<file path="src/rtl/approx_err_pkg.sv">
// Shared types, widths and arithmetic helpers for the approximate-multiplier
// error accumulator.
package approx_err_pkg;

   typedef enum logic [1:0] {IDLE, RUN, DRAIN, DONE} state_t;

   localparam int unsigned OP_W   = 8;
   localparam int unsigned PROD_W = 16;
   localparam int unsigned ERR_W  = 17;
   localparam int unsigned SAT_W  = 64;

   // Unsigned add that clamps at the all-ones value of a width-bit accumulator.
   function automatic logic [SAT_W-1:0] sat_add(input logic [SAT_W-1:0] acc,
                                                input logic [ERR_W-1:0] inc,
                                                input int unsigned      width);
      logic [SAT_W:0]   sum;
      logic [SAT_W-1:0] lim;
      lim = {SAT_W{1'b1}} >> (SAT_W - width);
      sum = {1'b0, acc} + {{(SAT_W + 1 - ERR_W){1'b0}}, inc};
      if (sum > {1'b0, lim})
         return lim;
      else
         return sum[SAT_W-1:0];
   endfunction

endpackage

</file>
<file path="src/rtl/approx_err_calc.sv">
// Registered error stage: exact product, signed error, magnitude and
// nonzero flag for one sample per cycle.
module approx_err_calc
   import approx_err_pkg::*;
(
   input  logic              clk,
   input  logic              rst_n,
   input  logic [OP_W-1:0]   x,
   input  logic [OP_W-1:0]   y,
   input  logic [PROD_W-1:0] prod,
   input  logic              valid,
   output logic [ERR_W-1:0]  err,
   output logic [ERR_W-1:0]  abs_err,
   output logic              nz,
   output logic              err_valid
);

   logic signed [PROD_W-1:0] xs, ys, exact;
   logic signed [ERR_W-1:0]  diff;
   logic        [ERR_W-1:0]  mag;

   // 8x8 signed products span -16256..16384, so 16 bits never overflow.
   always_comb begin
      xs    = PROD_W'($signed(x));
      ys    = PROD_W'($signed(y));
      exact = xs * ys;
      diff  = ERR_W'($signed(prod)) - ERR_W'(exact);
      mag   = diff[ERR_W-1] ? ERR_W'(-diff) : ERR_W'(diff);
   end

   always_ff @(posedge clk or negedge rst_n) begin
      if (!rst_n) begin
         err       <= '0;
         abs_err   <= '0;
         nz        <= 1'b0;
         err_valid <= 1'b0;
      end else begin
         err       <= diff;
         abs_err   <= mag;
         nz        <= (diff != '0);
         err_valid <= valid;
      end
   end

endmodule

</file>
<file path="src/rtl/approx_err_accum.sv">
// Error-statistics collector for the approximate Booth multiplier: runs for
// NUM_SAMPLES accepted samples, then holds the results with done raised.
module approx_err_accum
   import approx_err_pkg::*;
#(
   parameter int unsigned NUM_SAMPLES = 65536,
   parameter int unsigned CNT_W       = 17,
   parameter int unsigned ACC_W       = 34
) (
   input  logic              clk,
   input  logic              rst_n,
   input  logic              start,
   input  logic              in_valid,
   output logic              in_ready,
   input  logic [OP_W-1:0]   in_x,
   input  logic [OP_W-1:0]   in_y,
   input  logic [PROD_W-1:0] in_prod,
   output logic              busy,
   output logic              done,
   output logic [CNT_W-1:0]  sample_cnt,
   output logic [CNT_W-1:0]  err_cnt,
   output logic [ACC_W-1:0]  sum_abs_err,
   output logic [ACC_W-1:0]  sum_err,
   output logic [ERR_W-1:0]  max_abs_err
);

   localparam logic [CNT_W-1:0] TOTAL = CNT_W'(NUM_SAMPLES);
   localparam logic [CNT_W-1:0] LAST  = CNT_W'(NUM_SAMPLES - 1);

   state_t             state, state_nx;
   logic [CNT_W-1:0]   accepted;
   logic               accept;
   logic               clr;
   logic [ERR_W-1:0]   c_err, c_abs;
   logic               c_nz, c_valid;
   logic [SAT_W-1:0]   abs_sum;

   assign accept = in_valid && in_ready;

   always_ff @(posedge clk or negedge rst_n) begin
      if (!rst_n)
         state <= IDLE;
      else
         state <= state_nx;
   end

   // DRAIN leaves once the error stage is empty; the accumulators take the
   // last sample on that same edge, so DRAIN always lasts two cycles.
   always_comb begin
      state_nx = state;
      in_ready = 1'b0;
      busy     = 1'b0;
      done     = 1'b0;
      clr      = 1'b0;
      case (state)
         IDLE: begin
            if (start) begin
               clr      = 1'b1;
               state_nx = RUN;
            end
         end
         RUN: begin
            busy     = 1'b1;
            in_ready = (accepted < TOTAL);
            if (in_valid && in_ready && (accepted == LAST))
               state_nx = DRAIN;
         end
         DRAIN: begin
            busy = 1'b1;
            if (!c_valid)
               state_nx = DONE;
         end
         DONE: begin
            done = 1'b1;
            if (start) begin
               clr      = 1'b1;
               state_nx = RUN;
            end
         end
         default: state_nx = IDLE;
      endcase
   end

   always_ff @(posedge clk or negedge rst_n) begin
      if (!rst_n)
         accepted <= '0;
      else if (clr)
         accepted <= '0;
      else if (accept)
         accepted <= accepted + 1'b1;
   end

   approx_err_calc u_calc (
      .clk       (clk),
      .rst_n     (rst_n),
      .x         (in_x),
      .y         (in_y),
      .prod      (in_prod),
      .valid     (accept),
      .err       (c_err),
      .abs_err   (c_abs),
      .nz        (c_nz),
      .err_valid (c_valid)
   );

   assign abs_sum = sat_add(SAT_W'(sum_abs_err), c_abs, ACC_W);

   always_ff @(posedge clk or negedge rst_n) begin
      if (!rst_n) begin
         sample_cnt  <= '0;
         err_cnt     <= '0;
         sum_abs_err <= '0;
         sum_err     <= '0;
         max_abs_err <= '0;
      end else if (clr) begin
         sample_cnt  <= '0;
         err_cnt     <= '0;
         sum_abs_err <= '0;
         sum_err     <= '0;
         max_abs_err <= '0;
      end else if (c_valid) begin
         sample_cnt  <= sample_cnt + 1'b1;
         err_cnt     <= err_cnt + CNT_W'(c_nz);
         sum_abs_err <= abs_sum[ACC_W-1:0];
         sum_err     <= sum_err + ACC_W'($signed(c_err));
         if (c_abs > max_abs_err)
            max_abs_err <= c_abs;
      end
   end

endmodule

</file>
<file path="config.mk">
export PLATFORM = asap7
export DESIGN_NAME = approx_err_accum
export DESIGN_NICKNAME = d
export VERILOG_FILES = /design/src/rtl/approx_err_pkg.sv /design/src/rtl/approx_err_calc.sv /design/src/rtl/approx_err_accum.sv
export SDC_FILE = /design/constraint.sdc
export NUM_CORES = 1
export LEC_CHECK = 0
export BUFFER_PORTS_ARGS = -buffer_cell BUFx2_ASAP7_75t_R
export CORE_UTILIZATION = 45
export CORNER = BC
export CTS_CLUSTER_SIZE = 20
export DETAILED_ROUTE_END_ITERATION = 12
export PLACE_DENSITY_LB_ADDON = 0.05
export SKIP_CTS_REPAIR_TIMING = 1
export SYNTH_ARGS = -nofsm -noshare
export SYNTH_HDL_FRONTEND = slang
export SYNTH_HIERARCHICAL = 1
export SYNTH_MINIMUM_KEEP_SIZE = 0
export SYNTH_SLANG_ARGS = --single-unit
</file>
<file path="constraint.sdc">
# times in ps, capacitances in fF
create_clock -name clk -period 750 [get_ports clk]
set_input_delay 150 -clock clk [delete_from_list [all_inputs] [get_ports clk]]
set_output_delay 150 -clock clk [all_outputs]
set_load 1 [all_outputs]
</file>
==> results.cfg, run 1 <==
[route]
vias = 16200
drc = 0
drtAntennaViolNets = 0
routed_wl_mm = 4.89
wl_m3_mm = 2.50
drt_iter0_drc = 365
dr_wl_m4_microns = 339
wl_per_cell_microns = 2.22
m2_length_mm = 1.94
dr.pass1.iters = 4
vias_per_cell = 7.35

[clocking]
cts_sinks = 172
clockBufferDepth = 2
ctsHtreeMaxLevel = 4
cts_inserted_buffers = 17
cts_root_buffer = BUFx8
cts.clk_slew.worst_paths_ps = 10
tritoncts = done
insertion_delay_ps = 63

[global_route]
grt_pass1_vias = 14800
grt_overflow = 0
grt_max_degree = 112
grt_usage_pct = 10.2
grt_pass1_wl_mm = 7.69

[hold_path]
hold_class = register to register

[status]
outcome = finished, final reports clean

[placement]
post-dp-hpwl_mm = 3.74
port-buffer-count = 157
gp_congestion = 0.568

[sta]
post-route-period-util_pct = 93.7
finalHoldViolCount = 0
setup_viol = 0
fin_worst_skew_ps = 8.47
max_freq_mhz = 1420
layout_min_cycle_time_ps = 703
tightestPinTransition_ps = 217
relSlewSlack_pct = 32.3
setup_tns_ps = 0
rsz0062_at_grt = no
slew_violations = 0

[die]
dieHeight_microns = 24.2
fp.dieW_microns = 24.2
pin_count = 158
initial_core_util_pct = 45.3
rows = 82
dieArea_sq_um = 587
core_area_sq_um = 491

[critical_path]
crit_required_ps = 792
path_class = input pin to register
critPathArrivalTime_ps = 745
worst_setup_path_end_kind = register
path_cells = BUFx2 > XNOR2x2 > XNOR2x2 > AND2x2 > INVx1 > FAx1 > INVx1 > FAx1 > INVx1 > FAx1 > INVx1 > FAx1 > XNOR2x1 > OR4x1 > OA211x2 > MAJx2 > AO221x1 > AND4x1 > OA33x2 > OA21x2 > XOR2x2
slowest_delay_ps = 82
cp_slowest_cell = FAx1
crit_path_max_fanout = 16
start_kind = input pin

[synth]
synth-main-ff-cell = DFFASRHQNx1
synthCells = 1752
synthArstFlopShare_pct = 100
synth_warnings = 33
synth_cell_type_count = 46
ys_ff_latch = 172
syn-cell-area_sq_um = 222
syn_area_per_cell_sq_um = 0.127
ys_seq_area_share_pct = 29.3

[layout]
drive_above_1_share_pct = 35.7
antenna_cells = 0
final_nets = 2125
fin_util_pct = 50.5
fillCellCount = 2746
area_growth_pct = 11.6

[power_and_ir_drop]
ir_drop_mv = 4.78
power_leakage_uw = 0.144
pwr_density_cell_nw_per_um2 = 15400

[flow_run]
maxCapViolCount = 0
==> report_power, final <==
group          switching (uW)  internal (uW)  total (uW)
sequential                152            524         677
combinational            1260           1460        2720
clock                     154            257         411
total                    1570           2250        3810
==> cells in the mapped netlist, types with 7 or more instances <==
cell type      n  share of area (%)
OAI21x1       35                1.8
AO32x1         7               0.37
XNOR2x2      104                7.5
INVx1        300                5.9
AO22x1        16               0.94
AND4x1        22                1.0
DFFASRHQNx1  172                 29
AO221x1       14               0.92
OR3x1         71                2.8
XOR2x2        40                2.9
OR5x1         16               0.84
NOR2x1        52                2.0
NAND2x1      123                4.8
AND2x2       132                5.2
OA222x2       12               0.94
MAJx2         25                1.5
AO211x2       10                1.0
AOI21x1       32                1.7
AND3x1       100                3.9
OR2x2         47                1.8
FAx1          63                5.8
OR4x1         29                1.3
AO21x1        51                2.0
OA211x2       57                3.0
BUFx2         76                2.5
OA21x2        85                3.9
==> final timing paths <==
check	startpoint	cells after the start	end	slack, ps
max in group asynchronous	rst_n	3	sum_err[10]	510
max reg2reg	u_calc/err_valid	10	err_cnt[16]	362
min in group asynchronous	rst_n	1	sample_cnt[15]	100
min reg2reg	sum_abs_err[33]	1	sum_abs_err[33]	45
min	sum_abs_err[33]	1	sum_abs_err[33]	45
max	in_y[1]	21	u_calc/abs_err[2]	47
==> stage by stage <==
step	hold slack [ps]	setup WS [ps]	area [sq um]	power [uW]	instances
4_1_cts	44.7	47.1	248	3830	2201
3_3_place_gp	42.6	-2.94	241	3390	2170
6_report	44.8	47.1	248	3810	2202
2_1_floorplan	40.0	5.76	230	3110	1922
3_5_place_dp	44.3	-11.1	241	3410	2170
5_1_grt	46.3	21.8	248	3950	2202
==> layer usage <==
metal | global-route usage [%] | up-vias | part of all wire (%)
M7 | 0 | - | 0
M6 | 0 | 0 | 0
M5 | 2.16 | 0 | 2.1
M4 | 2.54 | 107 | 6.9
M3 | 21.2 | 731 | 51
M2 | 23.5 | 9314 | 40
M1 | - | 6036 | -
==> cell usage in the layout, fill, tap and decap left out, types with 4 or more instances in the layout <==
master | Yosys | routed
NOR3x1 | 6 | 6
XOR2x2 | 40 | 40
AND3x1 | 100 | 100
INVx1 | 300 | 299
OR5x1 | 16 | 16
OA222x2 | 12 | 12
OAI21x1 | 35 | 35
INVx5 | 0 | 4
AOI21x1 | 32 | 32
XNOR2x1 | 5 | 5
AO211x2 | 10 | 10
BUFx16f | 0 | 17
FAx1 | 63 | 63
XNOR2x2 | 104 | 104
OR4x1 | 29 | 29
AND4x1 | 22 | 22
AOI22x1 | 6 | 6
AO21x1 | 51 | 51
NAND3x1 | 4 | 4
BUFx3 | 5 | 10
MAJx2 | 25 | 25
OR2x2 | 47 | 47
TIEHIx1 | 2 | 172
AOI211x1 | 6 | 6
OA22x2 | 5 | 5
AND2x2 | 132 | 132
AND5x1 | 5 | 5
NAND2x1 | 123 | 122
AO22x1 | 16 | 16
AO32x1 | 7 | 7
DFFASRHQNx1 | 172 | 172
BUFx2 | 76 | 158
BUFx8 | 0 | 4
OA211x2 | 57 | 57
OA21x2 | 85 | 85
OR3x1 | 71 | 71
AO221x1 | 14 | 14
NOR2x1 | 52 | 52
AOI221x1 | 4 | 4
==> worst max-delay path: cells and delay by family <==
family          cells  cell delay (ps)
compound gates      4              122
buf+inv             5               83
xor+xnor            4              112
fa+ha+maj           5              210
simple gates        3               58
==> logic make-up after synthesis <==
kind of cell | share of synthesized area, %
compound gates | 18.7
other cells | 0.0590
xor+xnor | 10.8
buf+inv | 8.77
flops | 29.3
simple gates | 25.1
fa+ha+maj | 7.26
==> state kept, by name, summed over array words and instances (netlist names) <==
signal            flops
accepted             17
err_cnt              17
max_abs_err          17
sample_cnt           17
state                 2
sum_abs_err          34
sum_err              34
u_calc/abs_err       15
u_calc/err           17
u_calc/err_valid      1
u_calc/nz             1
==> final cells by class <==
cell class	instances	area, sq um	share of cell area [%]
flip-flops and latches	172	65.2	26.3
multi-input cells	1194	138	55.4
clock inverters	6	0.583	0.235
clock buffers	25	6.68	2.69
well taps	164	4.78	1.93
inverters	300	13.1	5.29
repair buffers	168	12.7	5.12
tie cells	173	7.57	3.05
(Power assumes the default switching activity.)
==> run 2, diff against run 1 <==
--- a/config.mk
+++ b/config.mk
@@ -5,6 +5,7 @@
 export SDC_FILE = /design/constraint.sdc
 export NUM_CORES = 1
 export LEC_CHECK = 0
+export ABC_AREA = 1
 export BUFFER_PORTS_ARGS = -buffer_cell BUFx2_ASAP7_75t_R
 export CORE_UTILIZATION = 45
 export CORNER = BC
==> results.cfg, run 2 <==
[placement]
dpl_worst_slack_ps = -29.4
dpl.cell_count = 2460
post-dp-hpwl_mm = 4.04
port-buffer-count = 157
gp_congestion = 0.572

[synth]
synth_commonest_cells = 419 x INVx1, 292 x NAND2x1, 175 x OAI21x1, 172 x DFFASRHQNx1, 147 x NOR2x1
synth.most_common_cell = INVx1
synthArstFlopShare_pct = 100
syn_area_per_cell_sq_um = 0.120
synth_cell_type_count = 46
syn-cell-area_sq_um = 241
ys_seq_area_share_pct = 27.0
synth_top_area_cell = DFFASRHQNx1
synth_top_area_share_pct = 27.0
synth_warnings = 33
synth-main-ff-cell = DFFASRHQNx1
synthCells = 2002
synth.area.top_cells = DFFASRHQNx1 27%, NAND2x1 11%, OAI21x1 8.5%
ys_ff_latch = 172

[critical_path]
cp_num_buf_inv = 5
worst_setup_path_end_kind = register
crit_path_max_fanout = 21
start_kind = input pin
cp.depth = 23
r2r_slack_ps = 319
slowest_delay_ps = 100
crit_required_ps = 800
cp_slowest_cell = FAx1
critPathArrivalTime_ps = 771
crit_family = adder cells
path_class = input pin to register
path_cells = BUFx2 > NAND2x1 > FAx1 > FAx1 > XOR2x2 > XOR2x2 > FAx1 > INVx1 > FAx1 > XNOR2x2 > NOR2x1 > INVx1 > NOR2x1 > AOI21x1 > NAND2x1 > AOI21x1 > INVx1 > OAI21x1 > NAND3x1 > NAND2x2 > BUFx6f > NAND2x1 > OAI21x1
crit_top_cell = FAx1
reg2reg_depth = 10

[die]
dieArea_sq_um = 632
core_area_sq_um = 530
dieHeight_microns = 25.1
initial_core_util_pct = 45.5
fp.dieW_microns = 25.1
rows = 85
pin_count = 158

[layout]
fin_util_pct = 50.8
final_nets = 2408
layout_common_cells = 419 x INVx1, 292 x NAND2x1, 175 x OAI21x1
largestRegisters = sum_abs_err: 34 flops, sum_err: 34 flops
drive_above_1_share_pct = 23.2
final_common_cell = INVx1
instances_no_fill = 2492
area_growth_pct = 11.6
antenna_cells = 0

[global_route]
grt_pass1_wl_mm = 8.00
grt_usage_pct = 9.80
grt_pass1_vias = 15600
grt_overflow = 0
grt_max_degree = 75

[route]
drt_iter0_drc = 320
drtAntennaViolNets = 0
drc = 0
vias_per_cell = 6.64
vias = 16500
wl_per_cell_microns = 2.01
dr_wl_m4_microns = 366
wl_m3_mm = 2.50
routed_wl_mm = 5.01
m2_length_mm = 2.05
dr.pass1.iters = 4

[sta]
setup_tns_ps = 0
tightestPinTransition_ps = 262
finalHoldViolCount = 0
fin_worst_skew_ps = 6.31
slew_violations = 0
post-route-period-util_pct = 96.1
setup_viol = 0
relSlewSlack_pct = 18.1
max_freq_mhz = 1390
setup_slack_ps = 29.3
rsz0062_at_grt = no
layout_min_cycle_time_ps = 721

[status]
outcome = finished, final reports clean

[hold_path]
holdPathStages = 1
hold_class = register to register

[clocking]
cts_sinks = 172
cts_inserted_buffers = 17
clockBufferDepth = 2
tritoncts = done
cts.clk_slew.worst_paths_ps = 11
insertion_delay_ps = 63
cts_root_buffer = BUFx8
ctsHtreeMaxLevel = 4

[power_and_ir_drop]
power_leakage_uw = 0.155
ir_drop_mv = 7.60
pwr_density_cell_nw_per_um2 = 14200
power_uw = 3830

[flow_run]
maxCapViolCount = 0
[run 2: cell types whose count changed after synthesis, moves of 55 or more]
cell	delta
NAND2x1	+169
OAI21x1	+140
INVx1	+119
NOR2x1	+95
AOI21x1	+91
OR3x1	-66
XOR2x2	+61
OA21x2	-59
XNOR2x2	-57
OA211x2	-55
[run 2: per-layer routing]
metal | GRT usage, % | vias up | share of wire [%]
M1 | - | 6443 | -
M2 | 22.6 | 9378 | 41
M3 | 20.3 | 618 | 50
M4 | 2.86 | 99 | 7.3
M5 | 1.86 | 0 | 1.7
M6 | 0 | 0 | 0
M7 | 0 | - | 0
[run 2: logic make-up after synthesis]
group | Yosys count | synth area share, %
adder cells (fa/ha/maj) | 76 | 6.04
AO/OA/AOI/OAI | 425 | 20.0
buffers and inverters | 492 | 10.3
XOR/XNOR | 154 | 10.3
AND/OR/NAND/NOR | 680 | 26.3
flip-flops | 172 | 27.0
other | 3 | 0.0544
[run 2: stage by stage]
stage               hold WS [ps]  cell area (sq um)
finish                      39.5                269
detailed placement          39.7                261
global route                40.6                269
floorplan                   38.1                249
CTS                         39.9                269
global placement            39.5                261
[run 2: worst reg2reg max path: cells and delay by family (launching register included)]
family                 cells  stage delay (ps)
flip-flops                 1               57
buffers and inverters      2              158
AO/OA/AOI/OAI              2               28
AND/OR/NAND/NOR            6              170
[run 2: final cells by class]
type                    instances  area [sq um]
fillers                      3089           261
multi-input cells            1335           151
flip-flops and latches        172          65.2
inverters                     439          19.6
repair buffers                171          12.8
tie cells                     173          7.57
clock buffers                  21          6.18
well taps                     170          4.96
clock inverters                11          2.00
[run 2: path summary, 6_finish.rpt]
path	startpoint	endpoint
max in group asynchronous	rst_n	accepted[10]
hold / removal	accepted[13]	accepted[13]
setup / recovery	in_x[7]	u_calc/abs_err[1]
hold reg to reg	accepted[13]	accepted[13]
setup reg to reg	state[1]	sample_cnt[8]
min in group asynchronous	rst_n	sum_err[30]
[run 2: report_power, final]
| group | internal, uW | leakage [uW] | total (uW) | switching (uW) |
|---|---|---|---|---|
| Combinational | 1230 | 0.129 | 2890 | 1660 |
| Clock | 248 | 0.00712 | 417 | 169 |
| Sequential | 438 | 0.0182 | 521 | 82.7 |
==> run 3, diff against run 2 <==
--- a/config.mk
+++ b/config.mk
@@ -15,6 +15,4 @@
 export SKIP_CTS_REPAIR_TIMING = 1
 export SYNTH_ARGS = -nofsm -noshare
 export SYNTH_HDL_FRONTEND = slang
-export SYNTH_HIERARCHICAL = 1
-export SYNTH_MINIMUM_KEEP_SIZE = 0
 export SYNTH_SLANG_ARGS = --single-unit
==> results.cfg, run 3 <==
[global_route]
grt_usage_pct = 9.65
grt_max_degree = 80
grt_pass1_wl_mm = 6.68
grt_pass1_vias = 13100
grt_overflow = 0

[critical_path]
crit_path_max_fanout = 9
crit_required_ps = 790
path_class = input pin to register
path_cells = BUFx2 > BUFx3 > NAND2x1 > FAx1 > FAx1 > INVx1 > FAx1 > FAx1 > INVx1 > FAx1 > XNOR2x2 > INVx1 > AND2x2 > AO221x1 > INVx1 > AO21x1 > NAND3x1 > NAND2x2 > NAND2x2 > NAND2x2 > BUFx6f > INVx2 > NAND2x1 > NAND2x1
start_kind = input pin
critPathArrivalTime_ps = 756
worst_setup_path_end_kind = register
slowest_delay_ps = 85
cp_slowest_cell = FAx1
crit_top_cell = FAx1

[placement]
port-buffer-count = 156
post-dp-hpwl_mm = 3.28
gp_congestion = 0.570
dpl.cell_count = 2037

[synth]
ys_ff_latch = 171
syn_area_per_cell_sq_um = 0.129
synthCells = 1595
synthArstFlopShare_pct = 100
synth_top_area_cell = DFFASRHQNx1
synth.area.top_cells = DFFASRHQNx1 32%, XOR2x2 8.7%, NAND2x1 6.8%
synth_commonest_cells = 313 x INVx1, 171 x DFFASRHQNx1, 159 x NAND2x1, 115 x NOR2x1, 111 x XOR2x2
synth_cell_type_count = 48
synth.most_common_cell = INVx1
ys_seq_area_share_pct = 31.6
syn-cell-area_sq_um = 205
synth-main-ff-cell = DFFASRHQNx1
synth_warnings = 1
synth_top_area_share_pct = 31.6

[die]
initial_core_util_pct = 45.7
pin_count = 158
dieArea_sq_um = 546
rows = 78
dieHeight_microns = 23.4
core_area_sq_um = 449
fp.dieW_microns = 23.4

[sta]
fin_worst_skew_ps = 11.5
finalHoldViolCount = 0
slew_violations = 0
relSlewSlack_pct = 22.9
rsz0062_at_grt = no
tightestPinTransition_ps = 247
setup_viol = 0
post-route-period-util_pct = 95.5
max_freq_mhz = 1400
layout_min_cycle_time_ps = 716

[hold_path]
hold_class = register to register

[layout]
fillCellCount = 2568
layout_common_cells = 313 x INVx1, 171 x DFFASRHQNx1, 171 x TIEHIx1
antenna_cells = 0
largestRegisters = sum_abs_err: 34 flops, sum_err: 34 flops
area_growth_pct = 13.5
regArea_sq_um = 64.8
drive_above_1_share_pct = 28.9
final_common_cell = INVx1
final_nets = 2003
instances_no_fill = 2069
multi_input_area_sq_um = 122

[route]
vias_per_cell = 6.66
routed_wl_mm = 4.19
vias = 13800
wl_per_cell_microns = 2.03
drtAntennaViolNets = 0
drc = 0
dr.pass1.iters = 4
drt_iter0_drc = 233

[status]
outcome = finished, final reports clean

[power_and_ir_drop]
pwr_density_cell_nw_per_um2 = 11500
power_leakage_uw = 0.149
ir_drop_mv = 7.51
power_uw = 2670

[clocking]
cts_root_buffer = BUFx8
tritoncts = done
cts_inserted_buffers = 17
clockBufferDepth = 2
ctsHtreeMaxLevel = 4
cts_sinks = 171
insertion_delay_ps = 67
cts.clk_slew.worst_paths_ps = 13

[flow_run]
maxCapViolCount = 0
-- run 3: changes by cell type after synthesis, moves of 11 or more --
cell	previous run	this run
NAND3x1	20	6
XNOR2x2	47	36
BUFx2	35	46
OA21x2	26	46
AO21x1	64	86
INVx1	419	313
AO22x1	18	29
OAI22x1	8	26
AOI21x1	123	38
NOR2x1	147	115
NAND2x1	292	159
OAI21x1	175	74
-- run 3: worst paths after layout --
check / endpoint / slack, ps / startpoint / cells past startpoint
worst min register to register: max_abs_err[7] / 37 / max_abs_err[7] / 1
worst min-delay path: max_abs_err[7] / 37 / max_abs_err[7] / 1
worst max register to register: sum_err[28] / 334 / u_calc.abs_err[0] / 21
max in group asynchronous: u_calc.abs_err[10] / 510 / rst_n / 2
min in group asynchronous: sum_err[17] / 100 / rst_n / 1
worst max-delay path: u_calc.abs_err[8] / 34 / in_x[7] / 24
-- run 3: routing by layer --
layer | wire [microns] | track usage (%)
M4 | 270 | 2.28
M6 | 0 | 0
M2 | 1690 | 22.4
M5 | 125 | 2.74
M7 | 0 | 0
M3 | 2110 | 19.8
-- run 3: power by group --
part | leakage [uW] | internal, uW | switching (uW)
clock network | 0.00667 | 229 | 166
logic | 0.123 | 895 | 966
registers | 0.0195 | 343 | 70.5
-- run 3: logic make-up after synthesis --
kind of cell	count (synthesis)	synth area share [%]
AO/OA/AOI/OAI	329	18.1
XOR/XNOR	150	11.7
flip-flops	171	31.6
buffers and inverters	375	9.14
other	2	0.0426
AND/OR/NAND/NOR	493	22.2
adder cells (fa/ha/maj)	75	7.17
-- run 3: critical path, delay by kind of cell --
family,cells,cell delay [ps]
fa+ha+maj,5,287
simple gates,8,127
buf+inv,8,111
compound gates,2,38
xor+xnor,1,34
-- run 3: metrics by stage --
stage               setup TNS [ps]  setup WS [ps]  hold slack [ps]  area [sq um]  util (%)
finish                           0           34.0             37.3           233      51.9
global route                     0           9.52             39.1           233      51.9
CTS                              0           38.2             37.6           233      51.9
floorplan                        0           20.8             36.4           213         -
detailed placement            -112          -20.3             37.5           226      50.2
global placement             -20.5          -9.41             37.0           226      50.2
-- run 3: layout make-up --
type | instances | share of cell area (%)
Sequential cell | 171 | 27.8
Inverter | 320 | 6.06
Tap cell | 156 | 1.95
Multi-Input combinational cell | 1047 | 52.2
Clock buffer | 20 | 2.44
Timing Repair Buffer | 171 | 5.52
Tie cell | 172 | 3.23
Clock inverter | 12 | 0.782
